This design was run with a modified .lib file in place of the original IHP SG13G2 PDK's. Gate delays, capacitances and power were changed (see the excerpt below), so these are not the results of the original IHP SG13G2. The PDK's .lef, .gds and wire RC files are unchanged.

File: src/rtl/mmio_pkg.sv
// Shared constants for the MMIO hub: register offsets within the MMIO window,
// EVENT word field positions and the registered read-source select encoding.
package mmio_pkg;

   // These offsets are added to N_OUT, the output registers occupy 0..N_OUT-1
   localparam int OFS_STATUS = 0;
   localparam int OFS_EVENT  = 1;
   localparam int OFS_LEVEL  = 2;

   localparam int EV_VALID   = 31;
   localparam int EV_OVF     = 30;
   localparam int EV_CNT_LSB = 16;
   localparam int EV_CNT_W   = 8;
   localparam int EV_IDX_W   = 4;

   typedef enum logic [2:0] {
      SEL_RAM,
      SEL_OUT,
      SEL_STATUS,
      SEL_EVENT,
      SEL_LEVEL,
      SEL_ZERO
   } sel_t;

endpackage

File: src/rtl/mmio_debounce.sv
// One button: two-flop synchroniser followed by a stability counter that only
// lets the debounced level follow the input after DEBOUNCE_CYC disagreeing cycles.
module mmio_debounce #(
   parameter int DEBOUNCE_CYC = 1000000
)(
   input  logic clock,
   input  logic reset,
   input  logic raw,
   output logic level
);

   localparam int CNT_W = $clog2(DEBOUNCE_CYC + 1);

   logic             sync1;
   logic             sync2;
   logic [CNT_W-1:0] cnt;

   // Counter restarts on any agreeing sample, so only an unbroken run flips the level
   always_ff @(posedge clock) begin
      if (reset) begin
         sync1 <= 1'b0;
         sync2 <= 1'b0;
         cnt   <= '0;
         level <= 1'b0;
      end else begin
         sync1 <= raw;
         sync2 <= sync1;
         if (sync2 == level) begin
            cnt <= '0;
         end else if (cnt == CNT_W'(DEBOUNCE_CYC - 1)) begin
            level <= sync2;
            cnt   <= '0;
         end else begin
            cnt <= cnt + CNT_W'(1);
         end
      end
   end

endmodule

File: src/rtl/mmio_hub.sv
// Decodes dmem accesses to RAM or an MMIO window (output regs, status, event, levels).
// Define MMIO_EVENT_FIFO_EN to build the button event FIFO; otherwise EVENT mirrors the levels.
module mmio_hub
   import mmio_pkg::*;
#(
   parameter int                ADDR_W       = 12,
   parameter int                DATA_W       = 32,
   parameter logic [ADDR_W-1:0] MMIO_BASE    = ADDR_W'(12'hF00),
   parameter int                N_OUT        = 4,
   parameter int                N_BTN        = 5,
   parameter int                FIFO_DEPTH   = 8,
   parameter int                DEBOUNCE_CYC = 1000000
)(
   input  logic                    clock,
   input  logic                    reset,
   input  logic                    wren,
   input  logic                    rden,
   input  logic [ADDR_W-1:0]       address_dmem,
   input  logic [DATA_W-1:0]       data,
   output logic [DATA_W-1:0]       q_dmem,
   output logic                    ram_wEn,
   output logic [ADDR_W-1:0]       ram_addr,
   output logic [DATA_W-1:0]       ram_dataIn,
   input  logic [DATA_W-1:0]       ram_dataOut,
   input  logic [N_BTN-1:0]        btn_raw,
   input  logic [DATA_W-1:0]       status_in,
   output logic [N_OUT*DATA_W-1:0] out_regs
);

   logic [ADDR_W-1:0] offset;
   logic              is_mmio;
   sel_t              sel;
   sel_t              sel_q;
   logic [DATA_W-1:0] out_q [N_OUT];
   logic [DATA_W-1:0] mmio_d;
   logic [DATA_W-1:0] mmio_q;
   logic [DATA_W-1:0] ev_word;
   logic [N_BTN-1:0]  level;
   logic              ev_read;

   assign offset     = address_dmem - MMIO_BASE;
   assign is_mmio    = address_dmem >= MMIO_BASE;
   assign ram_addr   = address_dmem;
   assign ram_dataIn = data;
   assign ram_wEn    = wren & ~is_mmio;
   assign ev_read    = rden && (sel == SEL_EVENT);

   for (genvar i = 0; i < N_BTN; i++) begin : g_btn
      mmio_debounce #(.DEBOUNCE_CYC(DEBOUNCE_CYC)) u_debounce (
         .clock (clock),
         .reset (reset),
         .raw   (btn_raw[i]),
         .level (level[i])
      );
   end

   for (genvar k = 0; k < N_OUT; k++) begin : g_out
      assign out_regs[k*DATA_W +: DATA_W] = out_q[k];
   end

   always_comb begin
      sel = SEL_RAM;
      if (is_mmio) begin
         if (offset < ADDR_W'(N_OUT))                        sel = SEL_OUT;
         else if (offset == ADDR_W'(N_OUT + OFS_STATUS))     sel = SEL_STATUS;
         else if (offset == ADDR_W'(N_OUT + OFS_EVENT))      sel = SEL_EVENT;
         else if (offset == ADDR_W'(N_OUT + OFS_LEVEL))      sel = SEL_LEVEL;
         else                                                sel = SEL_ZERO;
      end
   end

   always_comb begin
      mmio_d = '0;
      case (sel)
         SEL_OUT: begin
            for (int k = 0; k < N_OUT; k++)
               if (offset == ADDR_W'(k)) mmio_d = out_q[k];
         end
         SEL_STATUS: mmio_d = status_in;
         SEL_EVENT:  mmio_d = ev_word;
         SEL_LEVEL:  mmio_d = DATA_W'(level);
         default:    mmio_d = '0;
      endcase
   end

   // MMIO read data is captured in the address cycle so it lines up with the synchronous RAM
   always_ff @(posedge clock) begin
      if (reset) begin
         sel_q  <= SEL_ZERO;
         mmio_q <= '0;
         for (int k = 0; k < N_OUT; k++) out_q[k] <= '0;
      end else begin
         if (rden) begin
            sel_q  <= sel;
            mmio_q <= mmio_d;
         end
         if (wren && sel == SEL_OUT) begin
            for (int k = 0; k < N_OUT; k++)
               if (offset == ADDR_W'(k)) out_q[k] <= data;
         end
      end
   end

   assign q_dmem = (sel_q == SEL_RAM) ? ram_dataOut : mmio_q;

`ifdef MMIO_EVENT_FIFO_EN
   localparam int PTR_W = $clog2(FIFO_DEPTH);
   localparam int CNT_W = PTR_W + 1;

   logic [EV_IDX_W-1:0] fifo_mem [FIFO_DEPTH];
   logic [PTR_W-1:0]    wr_ptr;
   logic [PTR_W-1:0]    rd_ptr;
   logic [CNT_W-1:0]    count;
   logic [N_BTN-1:0]    level_q;
   logic [N_BTN-1:0]    pending;
   logic [N_BTN-1:0]    rise;
   logic [N_BTN-1:0]    clear;
   logic [EV_IDX_W-1:0] push_idx;
   logic                push;
   logic                pop;
   logic                ovf;

   assign rise = level & ~level_q;
   assign pop  = ev_read && (count != '0);

   // A pop frees a slot in the same cycle, so a full FIFO still accepts a push then
   always_comb begin
      push_idx = '0;
      push     = 1'b0;
      clear    = '0;
      for (int i = N_BTN - 1; i >= 0; i--)
         if (pending[i]) push_idx = EV_IDX_W'(i);
      if ((pending != '0) && ((count != CNT_W'(FIFO_DEPTH)) || pop)) begin
         push  = 1'b1;
         clear = N_BTN'(1) << push_idx;
      end
   end

   always_comb begin
      ev_word                               = '0;
      ev_word[EV_VALID]                     = (count != '0);
      ev_word[EV_OVF]                       = ovf;
      ev_word[EV_CNT_LSB +: EV_CNT_W]       = EV_CNT_W'(count);
      if (count != '0) ev_word[EV_IDX_W-1:0] = fifo_mem[rd_ptr];
   end

   always_ff @(posedge clock) begin
      if (reset) begin
         wr_ptr  <= '0;
         rd_ptr  <= '0;
         count   <= '0;
         level_q <= '0;
         pending <= '0;
         ovf     <= 1'b0;
      end else begin
         level_q <= level;
         pending <= (pending & ~clear) | rise;
         ovf     <= (ovf & ~ev_read) | (|(rise & pending & ~clear));
         if (push) wr_ptr <= wr_ptr + PTR_W'(1);
         if (pop)  rd_ptr <= rd_ptr + PTR_W'(1);
         count   <= count + CNT_W'(push) - CNT_W'(pop);
      end
   end

   always_ff @(posedge clock) begin
      if (push) fifo_mem[wr_ptr] <= push_idx;
   end
`else
   always_comb begin
      ev_word                = '0;
      ev_word[EV_VALID]      = |level;
      ev_word[N_BTN-1:0]     = level;
   end
`endif

endmodule
File: config.mk
export PLATFORM = ihp-sg13g2
export DESIGN_NAME = mmio_hub
export DESIGN_NICKNAME = d
export VERILOG_FILES = /design/src/rtl/mmio_pkg.sv /design/src/rtl/mmio_debounce.sv /design/src/rtl/mmio_hub.sv
export SDC_FILE = /design/constraint.sdc
export NUM_CORES = 1
export LEC_CHECK = 0
export ABC_AREA = 1
export BUFFER_PORTS_ARGS = -buffer_cell sg13g2_buf_2
export CAP_MARGIN = 20
export CORE_ASPECT_RATIO = 0.5
export CORE_MARGIN = 24
export CORE_UTILIZATION = 45
export DETAILED_ROUTE_END_ITERATION = 16
export LIB_FILES = /design/modified/sg13g2_stdcell_typ_1p20V_25C.lib
export PLACE_DENSITY = 0.73
export SETUP_SLACK_MARGIN = 0.3
export SYNTH_ARGS = -nofsm -noshare
export SYNTH_HDL_FRONTEND = slang
export SYNTH_SLANG_ARGS = --single-unit
File: constraint.sdc
create_clock -name clock -period 1.75 [get_ports clock]
set_input_delay 0 -clock clock [delete_from_list [all_inputs] [get_ports clock]]
set_output_delay 0 -clock clock [all_outputs]
set_load 0.005 [all_outputs]
File: ihp-sg13g2_excerpts/config.mk
# Some lines of ihp-sg13g2/config.mk
# The design's config.mk overrides what is set with ?=.
export DONT_USE_CELLS += \
sg13g2_lgcp_1 \
sg13g2_sighold \
sg13g2_slgcp_1 \
sg13g2_dfrbp_2
export CORE_MARGIN ?= 17.5
export PLACE_DENSITY ?= 0.65
export MIN_ROUTING_LAYER    ?= Metal2
export MAX_ROUTING_LAYER    ?= Metal5
File: ihp-sg13g2_excerpts/tech.lef
# Some lines of ihp-sg13g2/lef/sg13g2_tech.lef
LAYER Metal2
  TYPE ROUTING ;
  DIRECTION VERTICAL ;
  PITCH 0.48 ;
  WIDTH 0.20 ;
END Metal2
LAYER Metal3
  TYPE ROUTING ;
  DIRECTION HORIZONTAL ;
  PITCH 0.42 ;
  WIDTH 0.20 ;
END Metal3
LAYER Metal4
  TYPE ROUTING ;
  DIRECTION VERTICAL ;
  PITCH 0.48 ;
  WIDTH 0.20 ;
END Metal4
LAYER Metal5
  TYPE ROUTING ;
  DIRECTION HORIZONTAL ;
  PITCH 0.42 ;
  WIDTH 0.20 ;
END Metal5
# Some lines of ihp-sg13g2/lef/sg13g2_stdcell.lef
SITE CoreSite
  CLASS CORE ;
  SIZE 0.48 BY 3.78 ;
END CoreSite
File: ihp-sg13g2_excerpts/setRC.tcl
# Some lines of ihp-sg13g2/setRC.tcl
# kohm/um and pF/um, for estimates until the routed wires are extracted.
set_layer_rc -layer Metal2 -resistance 2.53519E-03 -capacitance 1.69121E-04
set_layer_rc -layer Metal3 -resistance 1.54329E-03 -capacitance 1.82832E-04
set_layer_rc -layer Metal4 -resistance 6.31424E-04 -capacitance 1.66454E-04
set_layer_rc -layer Metal5 -resistance 6.84051E-04 -capacitance 8.57431E-05
set_wire_rc -signal -resistance 2.07259E-03 -capacitance 1.73072E-04
set_wire_rc -clock -resistance 2.48603E-03 -capacitance 1.44812E-04
File: ihp-sg13g2_excerpts/modified/cells.lib
/* Modified .lib (not the original IHP SG13G2 values) */
/* Excerpt of the modified library that the flow read. It holds, for a selection of cell families,
   the type with the most total area after synthesis of run 1. It also covers part of the worst
   setup path after synthesis of run 1. Delay tables are given for some arcs of that path, cut to
   the rows and columns near its slews and loads. Further tables are examples, with their first few
   index points only. Other cells, attributes and tables are omitted. */
/* /design/modified/sg13g2_stdcell_typ_1p20V_25C.lib (modified) */
library (sg13g2_stdcell_typ_1p20V_25C) {
  delay_model : table_lookup;
  capacitive_load_unit (1,pf);
  leakage_power_unit : "1pW";
  time_unit : "1ns";
  voltage_unit : "1V";
  nom_voltage : 1.2;
  power_lut_template (POWER_7x7ds1) {
    variable_1 : input_transition_time;
    variable_2 : total_output_net_capacitance;
  }
  lu_table_template (TIMING_DELAY_7x7ds1) {
    variable_1 : input_net_transition;
    variable_2 : total_output_net_capacitance;
  }
  power_lut_template (passive_POWER_7x1ds1) {
    variable_1 : input_transition_time;
  }
  cell (sg13g2_a21oi_1) {
    area : 9.072;
    cell_leakage_power : 66.3967;
    pin (Y) {
      direction : "output";
      function : "!((A1*A2)+B1)";
      max_capacitance : 0.3;
    }
    pin (A1) {
      direction : "input";
      capacitance : 0.00241114;
    }
    pin (A2) {
      direction : "input";
      capacitance : 0.00243959;
    }
    pin (B1) {
      direction : "input";
      capacitance : 0.00230263;
    }
  }
  cell (sg13g2_a21oi_2) {
    area : 14.5152;
    pin (Y) {
      direction : "output";
      function : "!((A1*A2)+B1)";
      max_capacitance : 0.6;
      timing () {
        related_pin : "A2";
        timing_sense : negative_unate;
        timing_type : combinational;
        cell_rise (TIMING_DELAY_7x7ds1) {
          index_1 ("0.0186, 0.0966");
          index_2 ("0.001, 0.0468, 0.078");
          values ( \
            "0.0402864, 0.146721, 0.218082", \
            "0.0620534, 0.172896, 0.244357" \
          );
        }
      }
    }
    pin (A1) {
      direction : "input";
      capacitance : 0.00465043;
    }
    pin (A2) {
      direction : "input";
      capacitance : 0.00486422;
    }
    pin (B1) {
      direction : "input";
      capacitance : 0.00451209;
    }
  }
  cell (sg13g2_and2_1) {
    area : 9.072;
    cell_leakage_power : 123.849;
    pin (X) {
      direction : "output";
      function : "(A*B)";
      max_capacitance : 0.3;
      timing () {
        related_pin : "A";
        timing_sense : positive_unate;
        timing_type : combinational;
        cell_rise (TIMING_DELAY_7x7ds1) {
          index_1 ("0.0186, 0.0966");
          index_2 ("0.001, 0.0234");
          values ( \
            "0.0596677, 0.121574", \
            "0.0886385, 0.151421" \
          );
        }
      }
    }
    pin (A) {
      direction : "input";
      capacitance : 0.00256799;
    }
    pin (B) {
      direction : "input";
      capacitance : 0.00256148;
    }
  }
  cell (sg13g2_buf_1) {
    area : 7.2576;
    cell_leakage_power : 92.6663;
    pin (X) {
      direction : "output";
      function : "A";
      max_capacitance : 0.3;
      timing () {
        related_pin : "A";
        timing_sense : positive_unate;
        timing_type : combinational;
        cell_rise (TIMING_DELAY_7x7ds1) {
          index_1 ("0.0186, 0.0966, 0.174");
          index_2 ("0.001, 0.0234");
          values ( \
            "0.0442338, 0.10263", \
            "0.0738471, 0.132813", \
            "0.0923713, 0.151993" \
          );
        }
      }
    }
    pin (A) {
      direction : "input";
      capacitance : 0.00262553;
    }
  }
  cell (sg13g2_dfrbpq_1) {
    area : 48.9888;
    cell_leakage_power : 347.151;
    pin (Q) {
      direction : "output";
      function : "IQ";
      max_capacitance : 0.3;
      timing () {
        related_pin : "CLK";
        timing_sense : non_unate;
        timing_type : rising_edge;
        cell_rise (TIMING_DELAY_7x7ds1) {
          index_1 ("0.0186, 0.0966, 0.174");
          index_2 ("0.001, 0.0234, 0.039");
          values ( \
            "0.182885, 0.259221, 0.3099", \
            "0.226843, 0.303851, 0.354667", \
            "0.256876, 0.333742, 0.384545" \
          );
        }
      }
    }
    pin (CLK) {
      direction : "input";
      capacitance : 0.0026035;
      internal_power () {
        rise_power (passive_POWER_7x1ds1) {
          index_1 ("0.0186, 0.0966, 0.174");
          values ( \
            "0.0112677, 0.0108737, 0.0109006" \
          );
        }
      }
    }
    pin (D) {
      direction : "input";
      capacitance : 0.00133444;
    }
    pin (RESET_B) {
      direction : "input";
      capacitance : 0.00478146;
    }
    ff (IQ,IQN) {
      clear : "RESET_B'";
      clocked_on : "CLK";
      next_state : "D";
    }
  }
  cell (sg13g2_inv_1) {
    area : 5.4432;
    cell_leakage_power : 35.9118;
    pin (Y) {
      direction : "output";
      function : "!(A)";
      max_capacitance : 0.3;
      timing () {
        related_pin : "A";
        timing_sense : negative_unate;
        timing_type : combinational;
        cell_rise (TIMING_DELAY_7x7ds1) {
          index_1 ("0.0186, 0.0966, 0.174");
          index_2 ("0.001, 0.0234, 0.039");
          values ( \
            "0.0133671, 0.055183, 0.0832891", \
            "0.0258917, 0.0827964, 0.112022", \
            "0.0321485, 0.10467, 0.137304" \
          );
        }
      }
    }
    pin (A) {
      direction : "input";
      capacitance : 0.00335492;
    }
  }
  cell (sg13g2_mux2_1) {
    area : 18.144;
    cell_leakage_power : 108.389;
    pin (X) {
      direction : "output";
      function : "(!S*A0)+(S*A1)";
      max_capacitance : 0.3;
      timing () {
        related_pin : "A0";
        timing_sense : positive_unate;
        timing_type : combinational;
        cell_rise (TIMING_DELAY_7x7ds1) {
          index_1 ("0.0186, 0.0966, 0.174");
          index_2 ("0.001, 0.0234");
          values ( \
            "0.0653205, 0.123709", \
            "0.0946831, 0.153347", \
            "0.114664, 0.174066" \
          );
        }
      }
    }
    pin (A0) {
      direction : "input";
      capacitance : 0.00266933;
    }
    pin (A1) {
      direction : "input";
      capacitance : 0.00276923;
    }
    pin (S) {
      direction : "input";
      capacitance : 0.0048483;
    }
  }
  cell (sg13g2_nand2_1) {
    area : 7.2576;
    cell_leakage_power : 35.7481;
    pin (Y) {
      direction : "output";
      function : "!(A*B)";
      max_capacitance : 0.3;
      internal_power () {
        related_pin : "B";
        rise_power (POWER_7x7ds1) {
          index_1 ("0.0186, 0.0966, 0.174");
          index_2 ("0.001, 0.0234, 0.039");
          values ( \
            "0.00214833, 0.00231082, 0.00228364", \
            "0.00198032, 0.00216089, 0.00216662", \
            "0.00210844, 0.00209298, 0.00213385" \
          );
        }
      }
    }
    pin (A) {
      direction : "input";
      capacitance : 0.00323224;
    }
    pin (B) {
      direction : "input";
      capacitance : 0.00333549;
    }
  }
  cell (sg13g2_nand2_2) {
    area : 10.8864;
    pin (Y) {
      direction : "output";
      function : "!(A*B)";
      max_capacitance : 0.6;
      timing () {
        related_pin : "A";
        timing_sense : negative_unate;
        timing_type : combinational;
        cell_fall (TIMING_DELAY_7x7ds1) {
          index_1 ("0.0186, 0.0966, 0.174, 0.3294");
          index_2 ("0.001, 0.0468");
          values ( \
            "0.0238727, 0.110499", \
            "0.0418512, 0.146101", \
            "0.0519951, 0.177025", \
            "0.0656485, 0.225679" \
          );
        }
      }
      timing () {
        related_pin : "B";
        timing_sense : negative_unate;
        timing_type : combinational;
        cell_fall (TIMING_DELAY_7x7ds1) {
          index_1 ("0.0186, 0.0966, 0.174");
          index_2 ("0.001, 0.0468, 0.078");
          values ( \
            "0.0288442, 0.114539, 0.171722", \
            "0.0493257, 0.146332, 0.20413", \
            "0.0608246, 0.173465, 0.233882" \
          );
        }
      }
    }
    pin (A) {
      direction : "input";
      capacitance : 0.00626261;
    }
    pin (B) {
      direction : "input";
      capacitance : 0.00639871;
    }
  }
  cell (sg13g2_nor2_1) {
    area : 7.2576;
    cell_leakage_power : 55.5587;
    pin (Y) {
      direction : "output";
      function : "!(A+B)";
      max_capacitance : 0.3;
    }
    pin (A) {
      direction : "input";
      capacitance : 0.00325353;
    }
    pin (B) {
      direction : "input";
      capacitance : 0.00312339;
    }
  }
  cell (sg13g2_nor2b_2) {
    area : 12.7008;
    pin (Y) {
      direction : "output";
      function : "!(A+!B_N)";
      max_capacitance : 0.6;
      timing () {
        related_pin : "A";
        timing_sense : negative_unate;
        timing_type : combinational;
        cell_rise (TIMING_DELAY_7x7ds1) {
          index_1 ("0.0186, 0.0966, 0.174");
          index_2 ("0.001, 0.0468");
          values ( \
            "0.0319508, 0.173595", \
            "0.0533575, 0.210333", \
            "0.0641713, 0.245255" \
          );
        }
      }
    }
    pin (A) {
      direction : "input";
      capacitance : 0.00606867;
    }
    pin (B_N) {
      direction : "input";
      capacitance : 0.0028681;
    }
  }
  cell (sg13g2_o21ai_1) {
    area : 9.072;
    cell_leakage_power : 101.312;
    pin (Y) {
      direction : "output";
      function : "!((A1+A2)*B1)";
      max_capacitance : 0.3;
      timing () {
        related_pin : "A1";
        timing_sense : negative_unate;
        timing_type : combinational;
        cell_rise (TIMING_DELAY_7x7ds1) {
          index_1 ("0.0186, 0.0966, 0.174");
          index_2 ("0.001, 0.0234");
          values ( \
            "0.0614942, 0.205737", \
            "0.0877204, 0.235549", \
            "0.104773, 0.261064" \
          );
        }
      }
      internal_power () {
        related_pin : "B1";
        rise_power (POWER_7x7ds1) {
          index_1 ("0.0186, 0.0966, 0.174");
          index_2 ("0.001, 0.0234, 0.039");
          values ( \
            "0.00176066, 0.00229458, 0.00228666", \
            "0.00160122, 0.0020492, 0.00208971", \
            "0.00175537, 0.00189881, 0.00204057" \
          );
        }
      }
    }
    pin (A1) {
      direction : "input";
      capacitance : 0.00273096;
    }
    pin (A2) {
      direction : "input";
      capacitance : 0.00270589;
    }
    pin (B1) {
      direction : "input";
      capacitance : 0.0025998;
    }
  }
  cell (sg13g2_tiehi) {
    area : 7.2576;
    cell_leakage_power : 45.8722;
    pin (L_HI) {
      direction : "output";
      function : "1";
    }
  }
  cell (sg13g2_xor2_1) {
    area : 14.5152;
    cell_leakage_power : 123.827;
    pin (X) {
      direction : "output";
      function : "(A^B)";
      max_capacitance : 0.3;
      timing () {
        related_pin : "A";
        timing_sense : non_unate;
        timing_type : combinational;
        cell_rise (TIMING_DELAY_7x7ds1) {
          index_1 ("0.0186, 0.0966");
          index_2 ("0.001, 0.0234, 0.039");
          values ( \
            "0.0510918, 0.16588, 0.244499", \
            "0.0759855, 0.194677, 0.273551" \
          );
        }
      }
    }
    pin (A) {
      direction : "input";
      capacitance : 0.00511329;
    }
    pin (B) {
      direction : "input";
      capacitance : 0.00457069;
    }
  }
}
(results with the modified .lib)
# == Cells and area after synthesis of run 1, for the excerpt's cell types ==
# synth_cell_usage
cell,n,area_um2
dfrbpq_1,278,13618.9
o21ai_1,224,2032.1
nand2_1,253,1836.2
inv_1,220,1197.5
buf_1,106,769.3
a21oi_1,82,743.9
mux2_1,32,580.6
nor2_1,75,544.3
nor2b_2,10,127.0
and2_1,13,117.9
nand2_2,8,87.1
a21oi_2,4,58.1
xor2_1,2,29.0
tiehi,1,7.3
types not in the excerpt (13),204,2151.3
all cells,1512,23900.6

# == Worst setup path after synthesis of run 1, arc by arc ==
# Ideal clock, no wire load.
# synth_launch
kind,reg2reg
launch_clock_arrival_ns,0.0000
# synth_arcs
cell,arc,edge_in_out,input_slew_ns,output_load_pF,cell_delay_ns,out_arrival_ns
dfrbpq_1,CLK -> Q,rise -> rise,0.0000,0.0101,0.2033,0.2033
nand2_2,B -> Y,rise -> fall,0.0609,0.0123,0.0626,0.2658
nor2_2,B -> Y,fall -> rise,0.0467,0.0098,0.0698,0.3356
nand2_2,A -> Y,rise -> fall,0.0649,0.0123,0.0585,0.3941
nor2_2,B -> Y,fall -> rise,0.0480,0.0121,0.0781,0.4722
nand2_2,A -> Y,rise -> fall,0.0745,0.0123,0.0613,0.5335
nor2_2,B -> Y,fall -> rise,0.0494,0.0122,0.0792,0.6126
nand4_1,A -> Y,rise -> fall,0.0754,0.0124,0.1462,0.7588
nor2b_2,A -> Y,fall -> rise,0.1495,0.0126,0.1048,0.8636
nand3_1,A -> Y,rise -> fall,0.0930,0.0121,0.1215,0.9850
nor3_2,C -> Y,fall -> rise,0.1118,0.0157,0.1475,1.1325
nand2_2,A -> Y,rise -> fall,0.1495,0.0117,0.0764,1.2090
nor2_2,B -> Y,fall -> rise,0.0584,0.0098,0.0738,1.2828
nand2_1,A -> Y,rise -> fall,0.0669,0.0048,0.0534,1.3362
a21oi_2,A2 -> Y,fall -> rise,0.0413,0.0013,0.0474,1.3836
# synth_capture
arrival_time_ns,1.3836
required_time_ns,1.6088
path_slack_ns,0.2253

(results with the modified .lib)
==> out/metrics.yaml, run 1 <==
timing:
  relSlewSlack_pct: 83.6
  post-route-period-util_pct: 96.8
  clock_skew_ns: 0.00814
  fmax_mhz: 591
  drv_fanout: 0
  tightest_slew_ns: 0.410
  drv_slew: 0
  rsz0062_at_grt: "yes"
  hold_viol_final: 0
  fin_crit_ns: 1.69
  setup_viol: 0
detailed_routing:
  drt_iter0_drc: 932
  wl_metal3_microns: 19900
  vias: 13300
  ant_nets: 0
  wl_metal4_microns: 4110
  drc: 0
  wl_per_cell_microns: 25.8
  wl_metal2_microns: 39300
  viasPerCell: 5.41
  dr.pass1.iters: 5
  routed_wl_microns: 63300
yosys:
  synth-xor-area-share_pct: 0.121
  synth-simple-area-share_pct: 18.0
  synth.most_common_cell: "dfrbpq_1"
  synth_common_cells: "278 x dfrbpq_1, 253 x nand2_1, 224 x o21ai_1"
  netlist.area_leader.share_pct: 57.0
  synth_top_area_cell: "dfrbpq_1"
  synth_mux_area_share_pct: 2.43
  synth_compound_area_share_pct: 14.1
  ys_top_cells_by_area: "dfrbpq_1 57%, o21ai_1 8.5%, nand2_1 7.7%"
  yosys_warnings: 1
  synth_seq_cells: 278
  synthesis.area_sq_um: 23900
  synth-seq-area-share_pct: 57.0
  synth_comb_area_leader: "simple AND/OR/NAND/NOR gates"
  syn-instance-count: 1512
  synth_area_per_cell_sq_um: 15.8
  synth.distinct_cells: 27
  synthFlopType: "dfrbpq_1"
placement:
  place_inst: 2101
  place_hpwl_microns: 44700
  place.gp.congestion: 0.463
  port_buffers: 321
  dpl_cell_area_sq_um: 28800
die:
  num_rows: 42
  die_x_microns: 374
  die_h_microns: 211
  num_io_pins: 322
  start_util_pct: 46.2
  die-area_sq_um: 78900
  coreArea_sq_um: 51700
  tapCellCount: 0
final_layout:
  antenna_cells: 0
  area_delta_synth_final_pct: 44.0
  fin_nets: 2571
  finalNonFillerCells: 2458
  nFillCells: 2461
  drive_gt1_share_pct: 23.6
  stdcell_area_sq_um: 34400
  final_core_util_pct: 66.5
clock_network:
  cts_buffers: 44
  cts.htree.levels: 3
  numClockSinks: 278
  clock_latency_ns: 0.25
  cts-root-buf: "buf_16"
  clk_pin_slew_ns: 0.02
  clock_path_buffers: 3
  cts_tree: "built"
setup_path:
  required_ns: 1.86
  path_class: "reg -> reg"
  path_max_fanout: 2
  startpoint: "g_btn[0].u_debounce.cnt[1]"
  r2r_slack_ns: 0.06
  critPathCaptureType: "flip-flop"
  arrival_ns: 1.81
  startpoint_type: "flip-flop"
  reg2reg_from: "g_btn[0].u_debounce.cnt[1]"
min_path:
  hp-start: "status_in[31]"
  hold_class: "in -> reg"
power_and_ir_drop:
  p_leak_nw: 1020
  ir_drop_uv: 8040
  cellPowerDensity_nw_per_um2: 484
  finalPower_mw: 16.7
grt:
  antenna_found_initial: 0
  grt_pass1_vias: 12700
  grt_util_all_layers_pct: 9.86
  grt.overflow.total: 0
  grt_max_degree: 9
  grt_pass1_wl_microns: 91000
flow_run:
  maxCapViolations: 0
outcome:
  status: "complete, no violations"
[registers in the layout, summed over array words and instances (netlist names)]
signal / count
mmio_q: 32
out_q: 128
g_btn.u_debounce.sync2: 5
g_btn.u_debounce.cnt: 100
sel_q: 3
g_btn.u_debounce.level: 5
g_btn.u_debounce.sync1: 5
[routing by layer]
layer	part of all wire, %	global-route usage, %	up-vias
Metal4	6.5	0.659	4
Metal1	-	-	6764
Metal3	31	12.0	566
Metal2	62	28.5	5963
Metal5	0.017	0	-
[path summary, 6_finish.rpt]
kind,to,cells after the start
max reg2reg,g_btn[0].u_debounce.cnt[3],23
min reg2reg,g_btn[1].u_debounce.sync2,1
min,mmio_q[31],5
max,g_btn[0].u_debounce.cnt[3],23
[power by group]
part	total (mW)	internal, mW	switching [mW]
clock network	7.15	5.12	2.04
logic	0.643	0.329	0.314
registers	8.87	8.85	0.0188
total	16.7	14.3	2.37
[placed cells by master (no fill, tap or decap), types with 49 or more instances in the layout]
| cell | count |
|---|---|
| inv_1 | 203 |
| buf_16 | 49 |
| tiehi | 278 |
| dlygate4sd3_1 | 67 |
| a21oi_1 | 77 |
| dfrbpq_1 | 269 |
| o21ai_1 | 224 |
| nand2_1 | 230 |
| nor2_1 | 58 |
| buf_2 | 398 |
| buf_1 | 253 |
[worst max-delay path: stages, from the launching register on]
cell and delay, ns:
dfrbpq_1 0.22, nand2_2 0.05, nor2_2 0.08, buf_1 0.08
buf_1 0.07, buf_1 0.07, buf_2 0.06, buf_2 0.06
buf_2 0.06, buf_1 0.06, buf_1 0.06, buf_1 0.06
buf_1 0.06, buf_1 0.05, buf_1 0.06, buf_1 0.06
buf_1 0.06, buf_1 0.06, buf_1 0.06, buf_2 0.06
inv_2 0.02, nand2b_1 0.03, nand3_1 0.08, inv_1 0.02
[layout make-up]
class,count,area (sq um),area share (%)
sequential,278,13600,39.6
timing repair buffer,727,6710,19.5
inverter,220,1230,3.57
multi-input combinational,905,8590,25.0
tie,278,2020,5.86
clock buffer,50,2240,6.50
[kinds of logic after synthesis]
| kind of cell | count (synthesis) |
|---|---|
| and+or+nand+nor | 520 |
| AOI/OAI and AO/OA | 351 |
| buffers and inverters | 328 |
| DFF | 278 |
| muxes | 32 |
| xor gates and xnor gates | 2 |
| other | 1 |
[timing repair]
| item | in CTS | in global routing |
|---|---|---|
| hold endpoints to repair | 165 | 0 |
| hold buffers | 67 | 0 |
| resized for setup | 13 | 146 |
| setup buffers | 190 | 50 |
| setup endpoints to repair | 36 | 73 |
| pin swaps | 21 | 47 |
[per-stage QoR]
stage / hold WS [ns] / setup WS (ns) / setup TNS, ns
2_1_floorplan: 0.0476 / 0.225 / 0
3_3_place_gp: 0.115 / 0.0293 / 0
3_5_place_dp: 0.115 / -0.0263 / -0.0278
4_1_cts: 0.00739 / 0.228 / 0
5_1_grt: 0.0212 / -0.0441 / -0.162
6_report: 0.0436 / 0.0566 / 0
Power figures use the tool's default switching activity.
==> inputs of run 2 (changes only) <==
==> constraint.sdc (replaced) <==
create_clock -name clock -period 1.75 [get_ports clock]
set_input_delay 0.2625 -clock clock [delete_from_list [all_inputs] [get_ports clock]]
set_output_delay 0.2625 -clock clock [all_outputs]
set_load 0.005 [all_outputs]
(results with the modified .lib)
==> run 2 against run 1 <==
  * Worst setup slack got worse by 0.040 ns
  * Fmax is 2.3% lower
  * Clock skew decreased by 0.0022 ns
  * Global-route usage hardly changed
  * Power decreased by 0.45%
  * Critical path depth is the same
  * Highest routed layer unchanged
  * Critical path type unchanged
  * Wire length rose by 0.26%
  * Final area is 1.8% lower
  * Non-clock buffer count decreased by 48
==> out/metrics.yaml, run 2 (synthesis gave the netlist of run 1 again) <==
outcome:
  status: "complete, no violations"
detailed_routing:
  wl_per_cell_microns: 26.3  # +2.3%
  ant_nets: 0  # unchanged
  drt_iter0_drc: 918  # -1.5%
  viasPerCell: 5.40  # -0.13%
  dr.pass1.iters: 5  # unchanged
  routed_wl_microns: 63500  # +0.26%
  vias: 13000  # -2.1%
  drc: 0  # unchanged
clock_network:
  clock_path_buffers: 3  # unchanged
  cts_tree: "built"
  cts_buffers: 44  # unchanged
  postCtsHoldBufs: 0  # -100%
  numClockSinks: 278  # unchanged
  clock_latency_ns: 0.25  # about the same
  cts.htree.levels: 3  # unchanged
  clk_pin_slew_ns: 0.02  # about the same
  cts-root-buf: "buf_16"
grt:
  grt.overflow.total: 0  # unchanged
  grt_use_metal2_pct: 28.6  # +0.14 points
  grt_use_metal3_pct: 11.9  # -0.18 points
  grt_max_degree: 9  # unchanged
  antenna_found_initial: 0  # unchanged
  metal4_usage_pct: 0.530  # -0.13 points
  grt_util_all_layers_pct: 9.81  # -0.047 points
  grt_pass1_vias: 12600  # -0.71%
  grt_pass1_wl_microns: 90600  # -0.34%
  top_usage_layer: "Metal2"
power_and_ir_drop:
  ir_drop_uv: 6410  # -20%
  cellPowerDensity_nw_per_um2: 491  # +1.4%
  p_leak_nw: 1040  # +1.4%
die:
  start_util_pct: 46.2  # unchanged
  num_io_pins: 322  # unchanged
  tapCellCount: 0  # unchanged
  die_x_microns: 374  # unchanged
  die-area_sq_um: 78900  # unchanged
  die_h_microns: 211  # unchanged
  num_rows: 42  # unchanged
  coreArea_sq_um: 51700  # unchanged
final_layout:
  drive_gt1_share_pct: 26.1  # +2.5 points
  final_core_util_pct: 65.3  # -1.2 points
  largest_reg_flops: 128  # unchanged
  area_delta_synth_final_pct: 41.3
  layout_common_cells: "411 x buf_2, 278 x tiehi, 266 x dfrbpq_1"
  final_common_cell: "buf_2"
  top_regs: "out_q: 128 flops, g_btn.u_debounce.cnt: 100 flops, mmio_q: 32 flops"
  fin_nets: 2523  # -1.9%
  regMostFlops: "out_q"
  nFillCells: 2560  # +4.0%
  antenna_cells: 0  # unchanged
setup_path:
  required_ns: 1.86  # about the same
  worstPathCellList: "nand2_2 > buf_1 > buf_1 > buf_1 > buf_2 > buf_1 > buf_2 > buf_2 > buf_1 > buf_1 > buf_1 > buf_2 > buf_1 > buf_2 > buf_2 > buf_2 > buf_2 > buf_1 > buf_1 > buf_2 > nand2_2 > nand3_1 > inv_1"
  endpoint: "g_btn[0].u_debounce.cnt[2]"
  critPathMaxStageDelay_ns: 0.22  # about the same
  cpMostUsedCell: "buf_1"
  r2r_slack_ns: 0.02  # -0.04 ns
  startpoint_type: "flip-flop"
  reg2reg_to: "g_btn[0].u_debounce.cnt[2]"
  critPathCaptureType: "flip-flop"
  path_class: "reg -> reg"
  r2r_cells: 23  # unchanged
  startpoint: "g_btn[0].u_debounce.cnt[0]"
  arrival_ns: 1.84  # +0.03 ns
  path_max_fanout: 2  # unchanged
  crit_path_top_delay_cell: "dfrbpq_2"
  reg2reg_from: "g_btn[0].u_debounce.cnt[0]"
timing:
  fin_crit_ns: 1.73  # +0.0401 ns
  post-route-period-util_pct: 99.1  # +2.3 points
  relSlewSlack_pct: 87.2  # +3.6 points
  setup_viol: 0  # unchanged
  setup_ws_ns: 0.0165  # -0.0401 ns
  tightest_slew_ns: 0.321  # -0.0893 ns
  clock_skew_ns: 0.00589  # -0.00225 ns
  drv_slew: 0  # unchanged
  rsz0062_at_grt: "yes"
  fmax_mhz: 577  # -2.3%
  drv_fanout: 0  # unchanged
  hold_viol_final: 0  # unchanged
flow_run:
  maxCapViolations: 0  # unchanged
placement:
  place_hpwl_microns: 45000  # +0.77%
  place.gp.congestion: 0.456  # -1.4%
  post-place-ws_ns: 0.0509  # +0.0771 ns
  port_buffers: 321  # unchanged
min_path:
  hold_class: "in -> reg"
  whs_path_depth: 2  # -3
run 2: worst max-delay path: cells and delay by family (launching register included):
kind	cells	cell delay, ns
buf+inv	20	1.22
flops	1	0.22
simple gates	3	0.17
run 2: area by class of cell:
cell class	instances	area, sq um	area share, %
Sequential cell	278	13600	40.4
Clock buffer	50	2240	6.62
Tie cell	278	2020	5.97
Multi-Input combinational cell	905	8620	25.5
Timing Repair Buffer	679	6010	17.8
Inverter	220	1250	3.69
run 2: repair_timing:
action                                  in CTS  in global routing
gates resized for setup                     19                189
setup buffers                              201                 52
endpoints found under the setup margin      50                178
pin swaps                                   25                 69
run 2: worst min path at each step:
stage | startpoint | end | slack [ns]
2_1_floorplan | g_btn[0].u_debounce.sync1 | g_btn[0].u_debounce.sync2 | 0.28
3_3_place_gp | g_btn[3].u_debounce.sync1 | g_btn[3].u_debounce.sync2 | 0.28
3_5_place_dp | g_btn[3].u_debounce.sync1 | g_btn[3].u_debounce.sync2 | 0.28
4_1_cts | btn_raw[2] | g_btn[2].u_debounce.sync1 | 0.12
5_1_grt | btn_raw[2] | g_btn[2].u_debounce.sync1 | 0.12
6_report | btn_raw[2] | g_btn[2].u_debounce.sync1 | 0.16
run 2: stage by stage:
stage	TNS [ns]	area (sq um)	power (mW)	hold slack, ns	std cells
6_report	0	33800	16.6	0.165	2410
4_1_cts	0	32700	16.6	0.117	2358
2_1_floorplan	0	25900	9.15	0.275	1789
5_1_grt	-0.190	33800	16.9	0.121	2410
3_5_place_dp	0	29000	9.43	0.278	2107
3_3_place_gp	0	29000	9.42	0.279	2107
run 2: where the power goes:
group / total, mW / switching, mW / internal, mW
clock: 7.19 / 2.07 / 5.12
combinational: 0.534 / 0.300 / 0.235
sequential: 8.87 / 0.0183 / 8.85
run 2: metal layers:
| layer | routed length (microns) | share of wire (%) |
|---|---|---|
| Metal4 | 3910 | 6.2 |
| Metal3 | 20100 | 32 |
| Metal5 | 15 | 0.024 |
| Metal2 | 39500 | 62 |
==> inputs of run 3 (changes only) <==
- ABC_CLOCK_PERIOD_IN_PS: not set -> 1750
- PLACE_DENSITY: 0.73 -> 0.69
- RECOVER_POWER: not set -> 100
(results with the modified .lib)
==> run 3 against run 2 <==
  * The run now ends with setup timing unresolved
  * Power fell by 0.56%
  * Worst setup slack got worse by 0.043 ns
  * Critical path type unchanged
  * Largest cell class unchanged
  * Worst hold slack got worse by 0.0031 ns
  * Via count fell by 3.3%
==> out/metrics.yaml, run 3 (synthesis gave the netlist of run 1 again) <==
final_layout:
  fin_nets: 2458  # -2.6%
  final_common_cell: "buf_1"
  nFillCells: 2721  # +6.3%
  antenna_cells: 0  # unchanged
  layout_common_cells: "395 x buf_1, 278 x tiehi, 270 x dfrbpq_1"
  drive_gt1_share_pct: 15.9  # -10 points
  largest_reg_flops: 128  # unchanged
  regMostFlops: "out_q"
  top_regs: "out_q: 128 flops, g_btn.u_debounce.cnt: 100 flops, mmio_q: 32 flops"
  area_delta_synth_final_pct: 37.2
  stdcell_area_sq_um: 32800  # -2.9%
clock_network:
  clock_path_buffers: 3  # unchanged
  cts-root-buf: "buf_16"
  clock_latency_ns: 0.25  # about the same
  cts_buffers: 44  # unchanged
  cts_tree: "built"
  clk_pin_slew_ns: 0.02  # about the same
  numClockSinks: 278  # unchanged
  cts.htree.levels: 3  # unchanged
grt:
  grt_pass1_wl_microns: 88300  # -2.6%
  antenna_found_initial: 0  # unchanged
  grt.overflow.total: 0  # unchanged
  grt_max_degree: 9  # unchanged
  grt_util_all_layers_pct: 9.60  # -0.21 points
  grt_pass1_vias: 12000  # -4.2%
placement:
  post-place-ws_ns: 0.0195  # -0.0314 ns
  place.gp.congestion: 0.467  # +2.4%
  place_hpwl_microns: 45700  # +1.6%
  dpl_cell_area_sq_um: 28900  # -0.12%
  port_buffers: 321  # unchanged
detailed_routing:
  viasPerCell: 5.37  # -0.65%
  wl_metal3_microns: 20200  # +0.68%
  vias: 12600  # -3.3%
  routed_wl_microns: 62100  # -2.2%
  drt_iter0_drc: 881  # -4.0%
  wl_metal4_microns: 2830  # -28%
  wl_per_cell_microns: 26.5  # +0.52%
  wl_metal2_microns: 39000  # -1.1%
  dr.pass1.iters: 5  # unchanged
  drc: 0  # unchanged
  ant_nets: 0  # unchanged
flow_run:
  maxCapViolations: 0  # unchanged
setup_path:
  crit_path_top_delay_cell: "dfrbpq_2"
  critPathCaptureType: "flip-flop"
  path_class: "reg -> reg"
  required_ns: 1.86  # about the same
  critPathMaxStageDelay_ns: 0.21  # about the same
  worstPathCellList: "nand2_2 > nor2_2 > buf_1 > buf_1 > buf_1 > buf_1 > buf_1 > buf_2 > buf_2 > buf_2 > buf_2 > buf_2 > buf_2 > buf_2 > buf_2 > buf_2 > buf_2 > buf_1 > buf_1 > buf_1 > inv_2 > nand2b_1 > nand3_1 > inv_1"
  startpoint_type: "flip-flop"
  path_delay_family: "buffers and inverters"
  arrival_ns: 1.89  # +0.05 ns
  critical_path_buf_inv_count: 20  # unchanged
  cpMostUsedCell: "buf_2"
  path_max_fanout: 2  # unchanged
timing:
  rsz0062_at_grt: "yes"
  fin_crit_ns: 1.78  # +0.0430 ns
  setup_viol: 2  # +2
  timing.setup.tns_ns: -0.0409  # -0.0409 ns
  tightest_slew_ns: 0.316  # -0.00490 ns
  hold_viol_final: 0  # unchanged
  drv_slew: 0  # unchanged
  whs_ns: 0.162  # -0.00314 ns
  post-route-period-util_pct: 102  # +2.5 points
  drv_fanout: 0  # unchanged
  setup_ws_ns: -0.0265  # -0.0430 ns
  relSlewSlack_pct: 87.4  # +0.20 points
  fmax_mhz: 563  # -2.4%
  clock_skew_ns: 0.00368  # -0.00221 ns
die:
  num_io_pins: 322  # unchanged
  die-area_sq_um: 78900  # unchanged
  coreArea_sq_um: 51700  # unchanged
  num_rows: 42  # unchanged
  die_x_microns: 374  # unchanged
  start_util_pct: 46.2  # unchanged
  tapCellCount: 0  # unchanged
  die_h_microns: 211  # unchanged
power_and_ir_drop:
  cellPowerDensity_nw_per_um2: 503  # +2.4%
  finalPower_mw: 16.5  # -0.56%
  p_leak_nw: 1050  # +1.5%
  ir_drop_uv: 38600  # +500%
outcome:
  violations: "setup timing"
  status: "complete, but fails checks"
min_path:
  hold_class: "in -> reg"
[run 3: cell count changes in the layout (fill, tap and decap cells not counted), sizes merged]
cell         previous run  this run
buf                   729       663
dlygate4sd2             0         1
[run 3: timing repair]
action,in CTS,in global routing
pin swaps,29,55
gates cloned,0,0
endpoints found under the hold margin,0,0
setup buffers,145,43
resized for setup,21,188
hold buffers,0,0
setup endpoints to repair,63,170
[run 3: per-stage QoR]
| stage | instances | utilization [%] |
|---|---|---|
| 6_report | 2345 | 63.4 |
| 5_1_grt | 2345 | 63.4 |
| 4_1_cts | 2302 | 62.4 |
| 3_5_place_dp | 2107 | 55.9 |
| 3_3_place_gp | 2107 | 55.9 |
| 2_1_floorplan | 1789 | - |
[run 3: final cells by class]
cell class | instances | area [sq um] | area share (%)
flip-flops and latches | 278 | 13600 | 41.6
multi-input cells | 905 | 8520 | 26.0
repair buffers | 614 | 5160 | 15.7
clock buffers | 50 | 2240 | 6.82
tie cells | 278 | 2020 | 6.15
inverters | 220 | 1220 | 3.73
[run 3: power by group]
part	switching [mW]	total, mW	internal, mW
logic	0.289	0.488	0.199
clock network	2.02	7.14	5.12
registers	0.0189	8.87	8.85
total	2.33	16.5	14.2
[run 3: worst reg2reg max path, stage by stage, from the launching register on]
cell and delay (ns):
dfrbpq_2 0.21, nand2_2 0.06, nor2_2 0.07, buf_1 0.08, buf_1 0.07, buf_1 0.06, buf_1 0.06, buf_1 0.06
buf_2 0.06, buf_2 0.07, buf_2 0.06, buf_2 0.06, buf_2 0.06, buf_2 0.08, buf_2 0.07, buf_2 0.06
buf_2 0.06, buf_2 0.06, buf_1 0.06, buf_1 0.05, buf_1 0.06, inv_2 0.02, nand2b_1 0.04, nand3_1 0.07
inv_1 0.02
[run 3: path summary, 6_finish.rpt]
path	to	depth (start not counted)	slack (ns)	startpoint
max	g_btn[0].u_debounce.cnt[3]	24	-0.03	g_btn[0].u_debounce.cnt[0]
min reg2reg	g_btn[3].u_debounce.sync2	1	0.29	g_btn[3].u_debounce.sync1
max reg2reg	g_btn[0].u_debounce.cnt[3]	24	-0.03	g_btn[0].u_debounce.cnt[0]
min	g_btn[4].u_debounce.sync1	2	0.16	btn_raw[4]
[run 3: layer usage]
metal | vias to the layer above | GRT usage, % | share of wire (%)
Metal1 | 6529 | - | -
Metal2 | 5648 | 27.7 | 63
Metal3 | 407 | 12.2 | 33
Metal4 | 2 | 0.129 | 4.6
Metal5 | - | 0 | 0.019
